$ cat config.mk
export PLATFORM = ihp-sg13g2
export DESIGN_NAME = nic_counter_bank
export DESIGN_NICKNAME = d
export VERILOG_FILES = /design/src/rtl/nic_counter_bank.sv
export SDC_FILE = /design/constraint.sdc
export NUM_CORES = 2
export LEC_CHECK = 0
export BUFFER_PORTS_ARGS = -buffer_cell sg13g2_buf_4
export CORE_MARGIN = 20
export CORE_UTILIZATION = 50
export DETAILED_ROUTE_END_ITERATION = 10
export PLACE_DENSITY = 0.78
export SLEW_MARGIN = 0
export SYNTH_ARGS = -nofsm -noshare
export SYNTH_HDL_FRONTEND = slang
export SYNTH_SLANG_ARGS = --single-unit
$ cat constraint.sdc
create_clock -name clk -period 4.9 [get_ports clk]
set_input_delay 1.225 -clock clk [delete_from_list [all_inputs] [get_ports clk]]
set_output_delay 1.225 -clock clk [all_outputs]
set_load 0.05 [all_outputs]
$ cat src/rtl/nic_counter_bank.sv
// Parametrised statistics counter bank: N channels with per-event increments,
// wrap/saturate overflow, sticky flags, snapshot bank and a one-cycle read port.
module nic_counter_bank #(
  parameter int N_COUNTERS = 8,
  parameter int CNT_WIDTH  = 64,
  parameter int INC_WIDTH  = 16,
  parameter int ID_WIDTH   = 8,
  parameter int SATURATE   = 0
) (
  input  logic                            clk,
  input  logic                            reset_n,
  input  logic [N_COUNTERS-1:0]           event_valid_in,
  input  logic [N_COUNTERS*INC_WIDTH-1:0] event_inc_in,
  input  logic                            clear_all_in,
  input  logic                            snapshot_in,
  input  logic                            rd_req_in,
  input  logic [ID_WIDTH-1:0]             rd_id_in,
  input  logic                            rd_snap_in,
  input  logic                            rd_clear_in,
  output logic                            rd_valid_out,
  output logic [CNT_WIDTH-1:0]            rd_value_out,
  output logic                            rd_err_out,
  output logic [N_COUNTERS-1:0]           overflow_out
);

  logic [N_COUNTERS-1:0]           ev_valid_q, ev_valid_d;
  logic [N_COUNTERS*INC_WIDTH-1:0] ev_inc_q, ev_inc_d;
  logic [CNT_WIDTH-1:0]            cnt_q  [N_COUNTERS];
  logic [CNT_WIDTH-1:0]            cnt_d  [N_COUNTERS];
  logic [CNT_WIDTH-1:0]            snap_q [N_COUNTERS];
  logic [CNT_WIDTH-1:0]            snap_d [N_COUNTERS];
  logic [N_COUNTERS-1:0]           ovf_q, ovf_d;
  logic                            rd_valid_q, rd_valid_d;
  logic                            rd_err_q, rd_err_d;
  logic [CNT_WIDTH-1:0]            rd_value_q, rd_value_d;

  logic [N_COUNTERS-1:0]           id_sel;
  logic                            in_range;
  logic                            live_clr;
  logic [CNT_WIDTH-1:0]            rd_mux;
  logic [CNT_WIDTH-1:0]            inc_ext [N_COUNTERS];
  logic [CNT_WIDTH:0]              sum     [N_COUNTERS];

  // Input stage: events are registered once before reaching the counters.
  always_comb begin
    ev_valid_d = event_valid_in;
    ev_inc_d   = event_inc_in;
  end

  // Read address decode and N:1 mux; an id with no matching channel is out of range.
  always_comb begin
    id_sel = '0;
    rd_mux = '0;
    for (int i = 0; i < N_COUNTERS; i++) begin
      if (rd_id_in == ID_WIDTH'(i)) begin
        id_sel[i] = 1'b1;
        rd_mux    = rd_snap_in ? snap_q[i] : cnt_q[i];
      end else begin
        id_sel[i] = 1'b0;
      end
    end
    in_range = |id_sel;
    live_clr = rd_req_in & rd_clear_in & ~rd_snap_in & in_range;
  end

  // Counter, overflow and snapshot next-state; clear-on-read keeps the pending increment.
  always_comb begin
    for (int i = 0; i < N_COUNTERS; i++) begin
      inc_ext[i] = CNT_WIDTH'(ev_inc_q[i*INC_WIDTH +: INC_WIDTH]);
      sum[i]     = (CNT_WIDTH+1)'(cnt_q[i]) + (CNT_WIDTH+1)'(inc_ext[i]);
      cnt_d[i]   = cnt_q[i];
      ovf_d[i]   = ovf_q[i];
      if (clear_all_in) begin
        cnt_d[i] = '0;
        ovf_d[i] = 1'b0;
      end else if (live_clr && id_sel[i]) begin
        cnt_d[i] = ev_valid_q[i] ? inc_ext[i] : '0;
        ovf_d[i] = 1'b0;
      end else if (ev_valid_q[i]) begin
        if (sum[i][CNT_WIDTH]) begin
          cnt_d[i] = (SATURATE != 0) ? '1 : sum[i][CNT_WIDTH-1:0];
          ovf_d[i] = 1'b1;
        end else begin
          cnt_d[i] = sum[i][CNT_WIDTH-1:0];
        end
      end else begin
        cnt_d[i] = cnt_q[i];
      end

      if (clear_all_in) begin
        snap_d[i] = '0;
      end else if (snapshot_in) begin
        snap_d[i] = cnt_q[i];
      end else begin
        snap_d[i] = snap_q[i];
      end
    end
  end

  // Read response: value holds between requests, error only qualifies a valid beat.
  always_comb begin
    rd_valid_d = rd_req_in;
    rd_err_d   = rd_req_in & ~in_range;
    if (rd_req_in) begin
      rd_value_d = rd_mux;
    end else begin
      rd_value_d = rd_value_q;
    end
  end

  // State registers.
  always_ff @(posedge clk or negedge reset_n) begin
    if (!reset_n) begin
      ev_valid_q <= '0;
      ev_inc_q   <= '0;
      ovf_q      <= '0;
      rd_valid_q <= 1'b0;
      rd_err_q   <= 1'b0;
      rd_value_q <= '0;
      for (int i = 0; i < N_COUNTERS; i++) begin
        cnt_q[i]  <= '0;
        snap_q[i] <= '0;
      end
    end else begin
      ev_valid_q <= ev_valid_d;
      ev_inc_q   <= ev_inc_d;
      ovf_q      <= ovf_d;
      rd_valid_q <= rd_valid_d;
      rd_err_q   <= rd_err_d;
      rd_value_q <= rd_value_d;
      for (int i = 0; i < N_COUNTERS; i++) begin
        cnt_q[i]  <= cnt_d[i];
        snap_q[i] <= snap_d[i];
      end
    end
  end

  assign rd_valid_out = rd_valid_q;
  assign rd_err_out   = rd_err_q;
  assign rd_value_out = rd_value_q;
  assign overflow_out = ovf_q;

endmodule

== Word-level counts from Yosys, hierarchy flattened ==
Cells that the tools add are included.
Storage, ports and cells
  register bits: 1234
  input bits: 151
Cells by class
  add/sub/neg operators: 8
  equality and inequality tests: 7
  mux-type cells: 104
  bitwise logic cells: 6
  reduce and logical (&&, ||, !) cells: 35
Operators by type and width (count)
  $mux W64: 56
  $add A64 B16 Y65: 8
  $mux W16: 8
  $reduce_bool A3 Y1: 16
  $mux W1: 40
  $eq A8 B3 Y1 const B: 4
  $eq A8 B2 Y1 const B: 2
  $reduce_and A2 Y1: 8
  $eq A8 B1 Y1 const B: 1
  $logic_and A1 B1 Y1: 8
  $logic_not A8 Y1: 1
  $reduce_or A8 Y1: 1
  $and A1 B1 Y1: 4
  $not A1 Y1: 2
  $reduce_bool A2 Y1: 1

== Depth between registers and ports, before layout ==
  depth in word-level cells: 9
  depth in mapped cells: 20
  gate-level depth less buffers: 12

== Worst setup path before layout ==
No wires, ideal clock.
  path kind: input port to flip-flop
  start point: input rd_id_in[7]
  end point: register cnt_q[168] in the netlist's numbering
  arrival time: 2.825 ns
  path slack: 1.953 ns
  stages: 17
  path through: nor4_1 and3_1 buf_2 and2_1 buf_1 a21oi_1 buf_1 nand2_1 and2_1 buf_1 nand3_1 a21oi_1 or3_1 buf_2 nand3_1 xor2_1 nor2_1
On the way
  longest elaborated chain between the ends: 7
  elaborated cells between the ends (all ways): 22
  those cells by class: eq/ne: 7; mux: 10; bitwise: 1; reduce/logical: 4
RTL lines
  start, declared: line 17  | input logic [ID_WIDTH-1:0] rd_id_in,
  $eq A8 B1 Y1 (tied with other cells): line 55  | if (rd_id_in == ID_WIDTH'(i)) begin
  $mux W1: line 55
  $reduce_or A8 Y1: line 62  | in_range = |id_sel;
  $and A1 B1 Y1: line 63  | live_clr = rd_req_in & rd_clear_in & ~rd_snap_in & in_range;
  $logic_and A1 B1 Y1 (*): line 76  | end else if (live_clr && id_sel[i]) begin
  $mux W64: line 76
  $mux W64: line 73  | if (clear_all_in) begin
  end signal, assigned by index: line 132  | cnt_q[i] <= cnt_d[i];
  end, declared: line 28  | logic [CNT_WIDTH-1:0] cnt_q [N_COUNTERS];
Every way passes the cells marked *; elsewhere a longest branch is shown, timed or not.
A chain may end at the register's enable or synchronous reset.

== Worst setup path after layout ==
  start point: input rd_id_in[7]
  end point: register rd_value_q[28], in the netlist rd_value_out[28]
On the way
  longest elaborated chain between the ends: 9
  elaborated cells between the ends (all ways): 16
  those cells by class: eq/ne: 7; mux: 8; reduce/logical: 1
RTL lines
  $logic_not A8 Y1: line 55
  $mux W64 (7 in series): line 55
  $mux W64 (*): line 55
  end signal, assigned: line 130  | rd_value_q <= rd_value_d;
  end, declared: line 35  | logic [CNT_WIDTH-1:0] rd_value_q, rd_value_d;
Marks and branches as above.

==> out/qor.txt <==
clk slew on worst S/H paths = 0.02 ns
Setup Buffers After CTS = 0
diode count = 0
antenna violations before repair = 0
CTS tree = done
Fill cells = 13.41k
worst reg2reg path endpoint = cnt_q[282]
Die Height = 547.1 um
worst path required time = 5.21 ns
Max Clock Skew = 0.01983 ns
failing checks = fanout limit
TritonCTS Sinks = 1,234
synthesized instance count = 8,603
sequential cell area = 60,450 um2
latest clock arrival within the worst-skew pair = 0.44 ns
Max-Cap Viols = 0
Final min period = 3.927 ns
Lkg Pwr = 8.156 uW
Max Slew Vio Count = 0
sw power = 4578 uW
crit path launch = rd_id_in[7]
Synth Cell Area = 128,600 um2
Yosys warnings = 1
total detailed-routing wirelength = 326,200 um
die area = 299,300 um2
GPL Wtd Cong = 0.5653
input/output buffers = 224
Hold Fails Final Rpt = 0
routed vias/inst = 7.464
min-delay src = overflow_out[7]
Routed wire per std cell = 37.65 um
final setup vio count = 0
kind of end point of the critical path = flop
drt drc = 0
ANT nets after route = 0
slew margin rel. = 62.48%
Total Nets Final = 8,810
Period Utilization, post-route = 80.14%
distinct cell type count after synthesis = 37
Reg2Reg Depth = 12
Overall Global Routing Usage = 13.64%
vias in the first global route = 60.24k
via count = 64.66k
# hold bufs at CTS = 0
clk buf depth = 4
footprint of the multi-input gates = 56,480 um2
CTS Buf Count = 204
well tap count = 0
placed cell count = 8,453
max-fanout violation count = 1
Iter 0 DRT Violations = 6,305
share of post-route cells with drive strength above 1 = 5.495%
ys flop type = dfrbpq_1
Non-Filler Instances = 8,663
CTS-repair resized insts = 0
critical path class = input pin to flop
Die W = 547.1 um
register area share after synthesis = 47.02%
Cell Int Power = 20,760 uW
row cnt = 133
Hold WC Path Type = flop to flop
Flop pwr share = 55.9%
Syn Area/Cell = 14.95 um2
setup TNS = 0 ns
Area Growth Syn to Fin = 7.315%
worst-path maximum fanout = 8
detailed-placement wirelength estimate = 258,600 um
Startpoint Class = input pin
total core area = 254,800 um2
worst reg2reg startpoint = cnt_q[256]
RSZ-0062 raised after global routing = no
flops & latches, synth = 1,234
Comb power frac = 6.9%
Worst Path Arrival = 4.23 ns
status = finished with violations
Sw Ratio = 18.06%
Cell Pwr Density = 183.7 nW/um2
Starting Density = 50.46%
Root Buffer = buf_16
r2r setup slk = 1.21 ns
largest net degree at the start of global routing = 17
achievable frequency = 254.7 MHz
first drt pass iteration count = 5
hold path depth = 2
Setup crit end = rd_value_out[28]
IO Count = 225
first-pass GRT wire length = 475,600 um
H-tree Lvls = 5
Clk pwr share = 37.3%
Worst-Margin Slew = 0.9408 ns
VDD IR-drop max = 6.142 mV
syn nets = 8,754
Congestion Overflow GR = 0
-- worst min path at each step --
stage                            to  slack (ns)
global placement    overflow_out[0]        0.28
detailed placement  overflow_out[7]        0.28
floorplan                  cnt_q[3]        0.27
finish              overflow_out[7]        0.29
global route        overflow_out[7]        0.31
CTS                 overflow_out[7]        0.29
-- worst max-delay path, cell delays in order --
cell and delay (ns):
buf_4 0.06, nor4_1 0.35, buf_1 0.19, and2_1 0.16, nor2b_1 0.36, and2_1 0.30, buf_2 0.20, buf_2 0.17
buf_1 0.17, buf_1 0.16, buf_1 0.21, buf_1 0.24, a221oi_1 0.14, a22oi_1 0.11, a221oi_1 0.06, a21oi_1 0.09
-- synthesized netlist by cell type, types with 7 or more instances --
master | n | share of area, %
dfrbpq_1 | 1234 | 47
buf_1 | 1109 | 6.3
a21oi_1 | 960 | 6.8
nand2_1 | 942 | 5.3
nor2_1 | 703 | 4.0
nand2b_1 | 579 | 4.1
o21ai_1 | 431 | 3.0
a22oi_1 | 280 | 2.4
inv_1 | 280 | 1.2
nand3_1 | 252 | 1.8
a221oi_1 | 206 | 2.3
xnor2_1 | 202 | 2.3
xor2_1 | 186 | 2.1
mux2_1 | 184 | 2.6
and2_1 | 163 | 1.2
nand4_1 | 137 | 1.2
buf_2 | 136 | 0.96
nor3_1 | 132 | 0.93
a21o_1 | 61 | 0.60
nor4_1 | 60 | 0.51
and3_1 | 59 | 0.58
or2_1 | 59 | 0.42
and4_1 | 58 | 0.65
nor2b_1 | 57 | 0.40
buf_4 | 36 | 0.41
nand3b_1 | 36 | 0.36
or3_1 | 19 | 0.19
buf_8 | 13 | 0.24
or4_1 | 8 | 0.090
nor4_2 | 7 | 0.12
-- cells in the final DEF, fill, tap and decap left out, types with 7 or more instances in the layout --
cell	instances
dfrbpq_1	1234
a21oi_1	960
nand2_1	942
buf_1	899
nor2_1	703
nand2b_1	579
o21ai_1	431
inv_1	280
a22oi_1	280
nand3_1	252
buf_4	226
buf_16	210
a221oi_1	206
xnor2_1	202
xor2_1	186
mux2_1	184
and2_1	163
nand4_1	137
nor3_1	132
a21o_1	61
nor4_1	60
or2_1	59
and3_1	59
and4_1	58
nor2b_1	57
nand3b_1	36
or3_1	19
buf_2	18
or4_1	8
nor4_2	7
-- metal layers --
layer	vias to the layer above	global-route usage, %	routed length [um]
Metal1	29760	-	-
Metal2	30670	32.77	148900
Metal3	4117	21.34	142500
Metal4	112	1.608	33850
Metal5	-	0.01131	900
-- kinds of logic (layout without fill, tap and decap cells) --
logic type / Yosys count / count (layout) / synth area share [%]
AND/OR/NAND/NOR: 3280 / 3280 / 21.80
flip-flops: 1234 / 1234 / 47.02
buffers and inverters: 1576 / 1636 / 9.062
AO/OA/AOI/OAI: 1941 / 1941 / 15.14
XOR/XNOR: 388 / 388 / 4.380
multiplexers: 184 / 184 / 2.597
-- final cells by class --
cell class	instances	share of cell area, %
Multi-Input combinational cell	5793	40.93
Timing Repair Buffer	1144	7.241
Sequential cell	1234	43.81
Clock buffer	210	6.903
Inverter	282	1.115
-- metrics by stage --
step                      cell area (um2)  util [%]  power (uW)  hold slack, ns  setup slack [ns]
after global routing               138000     54.15       25830          0.3073            0.8630
after floorplan                    128600         -       15270          0.2740             1.953
after global placement             128500     50.41       15900          0.2785            0.7163
after detailed placement           128500     50.41       15960          0.2835            0.6224
after CTS                          138000     54.15       25250          0.2901             1.157
final                              138000     54.15       25350          0.2916            0.9731
-- power groups by stage --
stage	Clock [uW]	Sequential, uW	Combinational [uW]
floorplan	0	14100	1130
global placement	0	14300	1640
detailed placement	0	14300	1700
CTS	9390	14200	1710
global route	9760	14200	1880
finish	9440	14200	1740
-- flip-flops by register name, indices dropped and copies added, names as in the netlist --
signal	flops
cnt_q	512
snap_q	512
ev_inc_q	128
rd_value_out	64
ev_valid_q	8
overflow_out	8
rd_err_out	1
rd_valid_out	1
Note: power is estimated with default switching activity, not from simulation.
